===== config.mk =====
export PLATFORM = asap7
export DESIGN_NAME = bin2bcd_seq
export DESIGN_NICKNAME = d
export VERILOG_FILES = /design/src/rtl/bin2bcd_seq.sv
export SDC_FILE = /design/constraint.sdc
export NUM_CORES = 1
export LEC_CHECK = 0
export BUFFER_PORTS_ARGS = -buffer_cell BUFx4_ASAP7_75t_R
export CAP_MARGIN = 20
export CORE_UTILIZATION = 35
export CORNER = BC
export DETAILED_ROUTE_END_ITERATION = 12
export PLACE_DENSITY = 0.6
export SYNTH_ARGS = -nofsm -noshare
export SYNTH_HDL_FRONTEND = slang
export SYNTH_SLANG_ARGS = --single-unit

===== constraint.sdc =====
# times in ps, capacitances in fF
create_clock -name clk_i -period 240 [get_ports clk_i]
set_input_delay 24 -clock clk_i [delete_from_list [all_inputs] [get_ports clk_i]]
set_output_delay 24 -clock clk_i [all_outputs]
set_load 1 [all_outputs]

===== src/rtl/bin2bcd_seq.sv =====
// Sequential 16-bit binary to four-digit BCD converter: one double-dabble step per clock,
// overflow flagging above 9999 and an optional leading-zero blank mask for a display scanner.
module bin2bcd_seq #(
    parameter int LZ_BLANK = 1
) (
    input  logic        clk_i,
    input  logic        rst_ni,
    input  logic        in_valid_i,
    input  logic [15:0] in_bin_i,
    output logic        in_ready_o,
    output logic [15:0] bcd_o,
    output logic [3:0]  blank_o,
    output logic        ovf_o,
    output logic        out_valid_o
);

    typedef enum logic [1:0] {
        IDLE = 2'd0,
        CONV = 2'd1,
        DONE = 2'd2
    } state_t;

    localparam logic [3:0]  BLANK_RST = (LZ_BLANK != 0) ? 4'b1110 : 4'b0000;
    localparam logic [15:0] MAX_DEC   = 16'd9999;

    // state_q is the observable FSM state for checkers bound to this block.
    state_t      state_q;
    logic [3:0]  cnt_q;
    logic [13:0] shift_q;
    logic [13:0] shift_d;
    logic [15:0] acc_q;
    logic [15:0] acc_adj;
    logic [15:0] acc_d;
    logic [15:0] bcd_q;
    logic [3:0]  blank_q;
    logic [3:0]  blank_d;
    logic        ovf_q;
    logic        valid_q;

    // Handshake: a value transfers on a rising edge with in_valid_i && in_ready_o;
    // ready is high only in IDLE, and in_valid_i is ignored in every other state.
    assign in_ready_o = (state_q == IDLE);

    always_comb begin
        acc_adj = acc_q;
        for (int i = 0; i < 4; i++) begin
            if (acc_q[4*i +: 4] >= 4'd5) begin
                acc_adj[4*i +: 4] = acc_q[4*i +: 4] + 4'd3;
            end
        end
        acc_d   = {acc_adj[14:0], shift_q[13]};
        shift_d = {shift_q[12:0], 1'b0};
    end

    // Blank a digit only when it and every more significant digit are zero; digit 0 always shows.
    always_comb begin
        blank_d = 4'b0000;
        if (LZ_BLANK != 0) begin
            blank_d[3] = (acc_d[15:12] == 4'd0);
            blank_d[2] = blank_d[3] && (acc_d[11:8] == 4'd0);
            blank_d[1] = blank_d[2] && (acc_d[7:4] == 4'd0);
        end
    end

    always_ff @(posedge clk_i or negedge rst_ni) begin
        if (!rst_ni) begin
            state_q <= IDLE;
            cnt_q   <= 4'd0;
            shift_q <= 14'd0;
            acc_q   <= 16'd0;
            bcd_q   <= 16'h0000;
            blank_q <= BLANK_RST;
            ovf_q   <= 1'b0;
            valid_q <= 1'b0;
        end else begin
            valid_q <= 1'b0;
            case (state_q)
                IDLE: begin
                    if (in_valid_i) begin
                        if (in_bin_i > MAX_DEC) begin
                            bcd_q   <= 16'hFFFF;
                            blank_q <= 4'b0000;
                            ovf_q   <= 1'b1;
                            valid_q <= 1'b1;
                            state_q <= DONE;
                        end else begin
                            shift_q <= in_bin_i[13:0];
                            acc_q   <= 16'd0;
                            cnt_q   <= 4'd0;
                            state_q <= CONV;
                        end
                    end
                end
                CONV: begin
                    acc_q   <= acc_d;
                    shift_q <= shift_d;
                    cnt_q   <= cnt_q + 4'd1;
                    // Outputs are only touched with the finished accumulator, never mid-conversion.
                    if (cnt_q == 4'd13) begin
                        bcd_q   <= acc_d;
                        blank_q <= blank_d;
                        ovf_q   <= 1'b0;
                        valid_q <= 1'b1;
                        state_q <= DONE;
                    end
                end
                DONE: begin
                    state_q <= IDLE;
                end
                default: begin
                    state_q <= IDLE;
                end
            endcase
        end
    end

    assign bcd_o       = bcd_q;
    assign blank_o     = blank_q;
    assign ovf_o       = ovf_q;
    assign out_valid_o = valid_q;

endmodule


==> results.tsv, run 1 <==
metric	value	unit
Top-Level Pins	42	
Main synth FF type	DFFASRHQNx1	
max-slew violation count	0	
Fin. Hold Viols	0	
Synth area leaders	DFFASRHQNx1 (52%), INVx1 (5.8%), AOI22x1 (5.2%)	
die outline area	167	um2
post-CTS sizing	0	
Critical Path RT	270	ps
Synth async-reset ratio	100	%
RSZ-0062 raised after global routing	no	
area grow syn2layout	25.9	%
GP Congestion	0.529	
Yosys warnings	1	
H-tree depth	3	
clk buf depth	2	
Place WS	34.3	ps
dominant cell type by area after synthesis	DFFASRHQNx1	
die width	12.9	um
Die H	12.9	um
kind of critical path	register to register	
drt pass-1 iters	4	
Netlist cell types	29	
setup TNS	0	ps
HP Class	input pin to register	
DRC	0	
critical path launch point type	register	
Least-Margin Pin Slew	114	ps
Max Cap Viol	0	
root buffer cell	BUFx4	
via count of the first global-routing pass	2817	
clk sink count	57	
most frequent cells in the layout	DFFASRHQNx1 (57), TIEHIx1 (57), INVx1 (56)	
Filler Cells Inserted	605	
CP Capture Type	register	
WL/cell	1.68	um
final setup violation count	0	
Routed WL	783	um
routed vias/inst	6.38	
sequential area share after synthesis	51.6	%
CORE AREA	118	um2
Routed Antenna Nets	0	
fmax	4830	MHz
worst skew pair latency	45	ps
share of cells above drive strength 1	30.9	%
post-layout min period	207	ps
Leak	27.6	nW
Worst-path clk slew	14	ps
status	completed	
I/O Buffers	40	
Final Skew	2.94	ps
GRT Total Usage	6.05	%
row count	40	
part of the cycle the worst path needs	86.2	%
crit path max fanout	18	
post-synthesis average cell area	0.155	um2
Worst Setup Slack, final	33.1	ps
first-pass GRT wire length	1320	um
Synth top area share	51.6	%
n_diodes	0	
Slew HR	64.5	%
CTS tree	built	
arrival time worst endpoint	237	ps
CTS buffer count	9	
Final #Nets	399	
power per standard cell area	28500	mW/mm2
1st-iter DRT viols	92	
Syn Inst Count	271	
Starting Density	35.5	%
Synth Cell Area	41.9	um2
GRT overflow	0	
vias post-DR	2967	
dpl hpwl	559	um
largest net degree at the start of global routing	58	
Worst IR Drop VDD	8.61	mV
#FFs+latches synth	57	
[report_power, final]
part	internal (mW)	switching (mW)
combinational	0.305	0.314
sequential	0.454	0.124
clock	0.181	0.126
[area by class of cell]
class | instances | area, um2 | area share [%]
Clock buffer | 15 | 1.78 | 3.37
Clock inverter | 1 | 0.0729 | 0.138
Inverter | 57 | 2.51 | 4.76
Multi-Input combinational cell | 140 | 16.4 | 31.2
Sequential cell | 57 | 21.6 | 41.0
Tap cell | 80 | 2.33 | 4.42
Tie cell | 58 | 2.54 | 4.81
Timing Repair Buffer | 57 | 5.44 | 10.3
[cell families (layout without fill, tap and decap cells)]
kind of cell / count (synthesis) / count (layout) / share of synthesized area [%]
AOI/OAI and AO/OA: 92 / 92 / 28.1
buffers and inverters: 72 / 130 / 8.91
DFF: 57 / 57 / 51.6
and+or+nand+nor: 45 / 45 / 10.1
xor gates and xnor gates: 3 / 3 / 1.15
other: 2 / 58 / 0.209
[per-layer routing]
metal  routed length [um]  track usage (%)  share of wire (%)
M6                      0                0                  0
M7                      0                0                  0
M2                    306             14.1                 39
M4                     64             1.79                8.2
M5                     29             2.40                3.7
M3                    383             11.6                 49
[synth_stat cells (2+ instances only)]
cell and n:
BUFx2 10, OR4x1 3, NOR2x1 3, OA211x2 10, OR2x2 3, OAI21x1 2, AND4x1 3, OR3x1 8
AO21x1 18, AOI21x1 6, AND3x1 9, OAI22x1 15, AND2x2 4, DFFASRHQNx1 57, OA21x2 10, AO32x1 3
BUFx3 4, AO222x2 12, AOI22x1 15, NAND2x1 9, NOR2x2 2, XNOR2x2 3, INVx1 56
[repair_timing]
action	CTS	global route
setup buffers	0	0
hold endpoints to repair	13	6
hold buffers	7	6
[registers in the layout, indices dropped and copies added, names as in the netlist]
register,count
ovf_o,1
out_valid_o,1
acc_q,16
state_q,2
bcd_o,16
cnt_q,4
blank_o,3
shift_q,14
[metrics by stage]
stage	util [%]	hold WS, ps	instances	total power [mW]	cell area, um2
finish	44.8	3.62	465	1.50	52.7
floorplan	-	-1.79	327	1.12	44.3
CTS	44.4	0.0544	459	1.51	52.3
global placement	42.4	38.8	436	1.19	49.9
detailed placement	42.4	38.6	436	1.20	49.9
global route	44.8	0.280	465	1.56	52.7
[worst max-delay path, stage by stage, from the launching register on]
cell and delay [ps]:
DFFASRHQNx1 58, NAND2x1 32, NOR2x2 17, BUFx3 33, OA211x2 41, AOI21x1 9
[worst paths after layout]
kind | start | end | slack (ps) | cells after the start
hold reg to reg | bcd_o[11]$_DFFE_PN0P_ | bcd_o[11]$_DFFE_PN0P_ | 39 | 1
hold / removal | in_bin_i[12] | shift_q[12]$_DFFE_PN0P_ | 4 | 2
setup reg to reg | state_q[1]$_DFFE_PN0P_ | bcd_o[3]$_DFFE_PN0P_ | 33 | 5
max in group asynchronous | rst_ni | blank_o[2]$_DFFE_PN1P_ | 180 | 2
min in group asynchronous | rst_ni | bcd_o[14]$_DFFE_PN0P_ | 4 | 2
setup / recovery | state_q[1]$_DFFE_PN0P_ | bcd_o[3]$_DFFE_PN0P_ | 33 | 5
(Power assumes the default switching activity.)
==> run 2: changes to the inputs <==
==> constraint.sdc (replaced) <==
# times in ps, capacitances in fF
create_clock -name clk_i -period 242 [get_ports clk_i]
set_input_delay 24.2 -clock clk_i [delete_from_list [all_inputs] [get_ports clk_i]]
set_output_delay 24.2 -clock clk_i [all_outputs]
set_load 0.5 [all_outputs]
==> run 2 against run 1 <==
  * Clock power grew 2%
  * Via count down 0.67%
  * Core utilization is essentially flat
  * Sequential power is 0.9% lower
  * Critical path depth unchanged
  * First-iteration DRC count rose by 7.6%
  * Sequential share of layout area is essentially flat
  * Register-to-register slack better by 3 ps
  * Die area is the same
  * Total power down 0.58%
  * Clock-buffer cell count unchanged
  * Largest cell class unchanged
==> results.tsv, run 2 (same netlist as run 1, synthesis figures left out) <==
metric	value	unit	change
part of the cycle the worst path needs	85.1	%	-1.1 points
Top-Level Pins	42		unchanged
Critical Path RT	273	ps	+3 ps
setup TNS	0	ps	unchanged
FF-to-FF setup slack	36	ps	+3 ps
switching share of power	37.1	%	-0.35 points
GRT Total Usage	5.93	%	-0.12 points
Place WS	37.5	ps	+3.21 ps
Least-Margin Pin Slew	134	ps	+20.7 ps
CP Capture Type	register		
Routed Antenna Nets	0		unchanged
critical path launch point type	register		
Slew HR	58.0	%	-6.5 points
highest routed layer	M5		
largest net degree at the start of global routing	58		unchanged
status	completed		
root buffer cell	BUFx4		
fmax	4860	MHz	+0.49%
via count of the first global-routing pass	2787		-1.1%
sequential share of power	38.4	%	about the same
worst hold start	in_bin_i[4]		
Worst Setup Slack, final	36.1	ps	+3.02 ps
worst skew pair latency	46	ps	about the same
M2 wire length	300	um	-2.0%
die outline area	167	um2	unchanged
cell family with most CP delay	flip-flops		
r2r startpoint	state_q[1]$_DFFE_PN0P_		
dpl hpwl	554	um	-0.86%
P_sw	0.555	mW	-1.5%
RSZ-0062 raised after global routing	no		
Die H	12.9	um	unchanged
post-layout min period	206	ps	-1.02 ps
Max Cap Viol	0		unchanged
area grow syn2layout	25.9	%	about the same
row count	40		unchanged
HP Class	input pin to register		
clk sink count	57		unchanged
clk buf depth	2		unchanged
power per standard cell area	28300	mW/mm2	-0.61%
Worst IR Drop VDD	7.51	mV	-13%
H-tree depth	3		unchanged
n_diodes	0		unchanged
Worst path slowest cell	DFFASRHQNx1		
max-slew violation count	0		unchanged
WL/cell	1.68	um	-0.17%
critical path, cell by cell	NAND2x1, NOR2x2, BUFx3, OA211x2, AOI21x1		
post-CTS sizing	0		unchanged
routed wl M3	382	um	-0.26%
Worst Path Buf+Inv	1		unchanged
arrival time worst endpoint	237	ps	about the same
Leak	27.6	nW	about the same
CTS tree	built		
vias post-DR	2947		-0.67%
I/O Buffers	40		unchanged
combinational share of power	40.7	%	-0.5 points
1st-iter DRT viols	99		+7.6%
drt pass-1 iters	4		unchanged
Clock Power Share	21.0	%	+0.6 points
die width	12.9	um	unchanged
routed vias/inst	6.35		-0.46%
GRT overflow	0		unchanged
share of cells above drive strength 1	30.7	%	-0.18 points
Routed WL	780	um	-0.38%
Internal	0.940	mW	about the same
CTS buffer count	9		unchanged
final cell count without fillers	464		-0.22%
most frequent cells in the layout	DFFASRHQNx1 (57), TIEHIx1 (57), INVx1 (56)		
CORE AREA	118	um2	unchanged
Critical path origin	state_q[1]$_DFFE_PN0P_		
final setup violation count	0		unchanged
Final Skew	2.86	ps	-0.0754 ps
Starting Density	35.5	%	unchanged
placed instance count	436		unchanged
Final #Nets	398		-0.25%
Filler Cells Inserted	594		-1.8%
M4 wire length	64	um	unchanged
Crit path largest cell delay	57	ps	about the same
kind of critical path	register to register		
Fin. Hold Viols	0		unchanged
DRC	0		unchanged
first-pass GRT wire length	1270	um	-3.5%
GP Congestion	0.528		-0.26%
crit path max fanout	18		unchanged
Worst-path clk slew	14	ps	about the same
Setup Fix Bufs, Post-CTS	0		unchanged
-- run 2: final timing paths --
path / end / cells after the start
worst max-delay path: bcd_o[3]$_DFFE_PN0P_ / 5
worst min-delay path: shift_q[4]$_DFFE_PN0P_ / 2
worst max register to register: bcd_o[3]$_DFFE_PN0P_ / 5
worst min register to register: bcd_o[15]$_DFFE_PN0P_ / 1
max in group asynchronous: blank_o[2]$_DFFE_PN1P_ / 2
min in group asynchronous: acc_q[15]$_DFFE_PN0P_ / 2
-- run 2: through the flow --
step                      util (%)  total power [mW]  hold slack (ps)  cell area, um2
after floorplan                  -              1.11            -1.59            44.3
after global placement        42.4              1.18             38.8            49.9
after detailed placement      42.4              1.19             38.4            49.9
after CTS                     44.5              1.50           0.0612            52.4
after global routing          44.8              1.55            0.369            52.7
final                         44.8              1.50             3.04            52.7
-- run 2: timing repair --
action,in CTS,in global routing
setup endpoints to repair,0,0
hold endpoints to repair,12,4
hold buffers,8,4
-- run 2: metal layers --
layer  up-vias  track usage [%]
M4          41             2.25
M6           0                0
M3         159             11.5
M5           0             2.30
M1        1105                -
M7           -                0
M2        1642             13.2
-- run 2: final cells by class --
type / instances / area [um2] / share of cell area, %
flip-flops and latches: 57 / 21.6 / 41.0
multi-input cells: 140 / 16.4 / 31.2
repair buffers: 56 / 5.37 / 10.2
tie cells: 58 / 2.54 / 4.81
inverters: 57 / 2.51 / 4.76
well taps: 80 / 2.33 / 4.42
clock buffers: 15 / 1.87 / 3.54
clock inverters: 1 / 0.0729 / 0.138
-- run 2: power groups by stage --
stage / combinational, mW / sequential [mW] / clock [mW]
3_3_place_gp: 0.602 / 0.579 / 0
5_1_grt: 0.639 / 0.581 / 0.330
4_1_cts: 0.609 / 0.573 / 0.318
3_5_place_dp: 0.604 / 0.581 / 0
2_1_floorplan: 0.564 / 0.542 / 0
6_report: 0.608 / 0.573 / 0.314
==> run 3: changes to the inputs <==
--- a/config.mk
+++ b/config.mk
@@ -10,7 +10,8 @@
 export CORE_UTILIZATION = 35
 export CORNER = BC
 export DETAILED_ROUTE_END_ITERATION = 12
-export PLACE_DENSITY = 0.6
+export PLACE_DENSITY = 0.65
+export RECOVER_POWER = 25
 export SYNTH_ARGS = -nofsm -noshare
 export SYNTH_HDL_FRONTEND = slang
 export SYNTH_SLANG_ARGS = --single-unit
==> constraint.sdc (replaced) <==
# times in ps, capacitances in fF
create_clock -name clk_i -period 242 [get_ports clk_i]
set_input_delay 24.2 -clock clk_i [delete_from_list [all_inputs] [get_ports clk_i]]
set_output_delay 24.2 -clock clk_i [all_outputs]
set_load 5 [all_outputs]
==> run 3 against run 2 <==
  * Clock-buffer cell count is 3 lower
  * Total power is 1.5% lower
  * Wire length is 0.13% lower
  * Sequential share of layout area is 0.16 points higher
  * Combinational power is 3% higher
  * Design area is 0.39% lower
  * Via count is 0.85% higher
  * Fmax is 0.37% lower
  * Largest power group unchanged
  * Critical path depth stayed put
  * Clock power is 13% lower
  * Sequential cell count stayed put
==> results.tsv, run 3 (same netlist as run 1, synthesis figures left out) <==
metric	value	unit	change
P_sw	0.584	mW	+5.3%
Internal	0.889	mW	-5.4%
routed vias/inst	6.38		+0.42%
root buffer cell	BUFx4		
row count	40		unchanged
critical path launch point type	register		
part of the cycle the worst path needs	85.4	%	+0.32 points
Critical Path RT	274	ps	about the same
GP Congestion	0.537		+1.7%
die outline area	167	um2	unchanged
highest routed layer	M5		
status	completed		
clk sink count	57		unchanged
DRC	0		unchanged
final setup violation count	0		unchanged
Max Cap Viol	0		unchanged
CTS tree	built		
arrival time worst endpoint	239	ps	about the same
Filler Cells Inserted	610		+2.7%
routed wl M3	388	um	+1.6%
clk buf depth	2		unchanged
power per standard cell area	28000	mW/mm2	-1.1%
drt pass-1 iters	4		unchanged
fmax	4840	MHz	-0.37%
largest net degree at the start of global routing	58		unchanged
post-CTS sizing	0		unchanged
I/O Buffers	40		unchanged
RSZ-0062 raised after global routing	no		
GRT Total Usage	5.91	%	-0.018 points
M2 wire length	296	um	-1.3%
Routed Antenna Nets	0		unchanged
Finished Core Util	44.6	%	-0.17 points
CP Capture Type	register		
Top-Level Pins	42		unchanged
n_diodes	0		unchanged
Routed WL	779	um	-0.13%
Worst IR Drop VDD	8.94	mV	+19%
Die H	12.9	um	unchanged
WL/cell	1.67	um	-0.56%
worst skew pair latency	46	ps	about the same
HP Class	input pin to register		
Slew HR	38.3	%	-20 points
area grow syn2layout	25.5	%	
first-pass GRT wire length	1280	um	+0.63%
die width	12.9	um	unchanged
max-slew violation count	0		unchanged
via count of the first global-routing pass	2834		+1.7%
crit path max fanout	18		unchanged
H-tree depth	3		unchanged
Leak	27.3	nW	-0.93%
dpl hpwl	552	um	-0.33%
CTS buffer count	9		unchanged
Final Skew	3.31	ps	+0.447 ps
share of cells above drive strength 1	31.1	%	+0.36 points
Fin. Hold Viols	0		unchanged
Worst-path clk slew	15	ps	about the same
M4 wire length	60	um	-6.3%
combinational share of power	42.6	%	+1.9 points
vias post-DR	2972		+0.85%
CORE AREA	118	um2	unchanged
Clock Power Share	18.5	%	-2.5 points
switching share of power	39.7	%	+2.5 points
1st-iter DRT viols	64		-35%
Least-Margin Pin Slew	197	ps	+63.2 ps
kind of critical path	register to register		
most frequent cells in the layout	DFFASRHQNx1 (57), TIEHIx1 (57), INVx1 (56)		
GRT overflow	0		unchanged
post-layout min period	207	ps	+0.765 ps
sequential share of power	39.0	%	+0.6 points
Starting Density	35.5	%	unchanged
Final #Nets	400		+0.50%
setup TNS	0	ps	unchanged
[run 3: area by class of cell]
type                    count  area (um2)  share of cell area [%]
multi-input cells         140        16.4                    31.3
repair buffers             58        5.48                    10.4
well taps                  80        2.33                    4.44
clock buffers              12        1.30                    2.47
tie cells                  58        2.54                    4.83
inverters                  57        2.51                    4.77
clock inverters             4       0.321                   0.611
flip-flops and latches     57        21.6                    41.1
[run 3: per-layer routing]
layer,vias to the layer above,GRT usage [%]
M7,-,0
M6,0,0
M5,0,2.45
M4,37,1.46
M3,157,11.6
M2,1669,13.6
M1,1109,-
[run 3: final timing paths]
kind | depth (start not counted) | start | slack, ps | endpoint
min reg2reg | 1 | bcd_o[13]$_DFFE_PN0P_ | 39 | bcd_o[13]$_DFFE_PN0P_
max | 5 | state_q[1]$_DFFE_PN0P_ | 35 | bcd_o[3]$_DFFE_PN0P_
min | 3 | in_bin_i[0] | 11 | shift_q[0]$_DFFE_PN0P_
min in group asynchronous | 2 | rst_ni | 23 | shift_q[7]$_DFFE_PN0P_
max in group asynchronous | 2 | rst_ni | 138 | blank_o[1]$_DFFE_PN1P_
max reg2reg | 5 | state_q[1]$_DFFE_PN0P_ | 35 | bcd_o[3]$_DFFE_PN0P_
[run 3: worst max-delay path, stage by stage, from the launching register on]
cell and delay [ps]:
DFFASRHQNx1 58, NAND2x1 32, NOR2x2 17, BUFx3 33, OA211x2 42, AOI21x1 10
[run 3: what timing repair did]
item,4_1_cts,5_1_grt
hold endpoints to repair,24,5
hold buffers,9,5
setup buffers,0,0
[run 3: power groups by stage]
stage | Sequential [mW] | Clock (mW) | Combinational (mW)
floorplan | 0.542 | 0 | 0.583
global placement | 0.578 | 0 | 0.616
detailed placement | 0.580 | 0 | 0.621
CTS | 0.573 | 0.275 | 0.627
global route | 0.582 | 0.287 | 0.657
finish | 0.574 | 0.272 | 0.627
[run 3: per-stage QoR]
stage	instances	setup WS (ps)	area, um2	power, mW	hold slack [ps]
6_report	466	35.3	52.5	1.47	11.3
2_1_floorplan	327	44.4	44.3	1.13	-1.59
5_1_grt	466	27.7	52.5	1.53	8.81
4_1_cts	461	35.1	52.2	1.47	0.0799
3_5_place_dp	436	35.7	49.9	1.20	38.5
3_3_place_gp	436	40.3	49.9	1.19	38.4
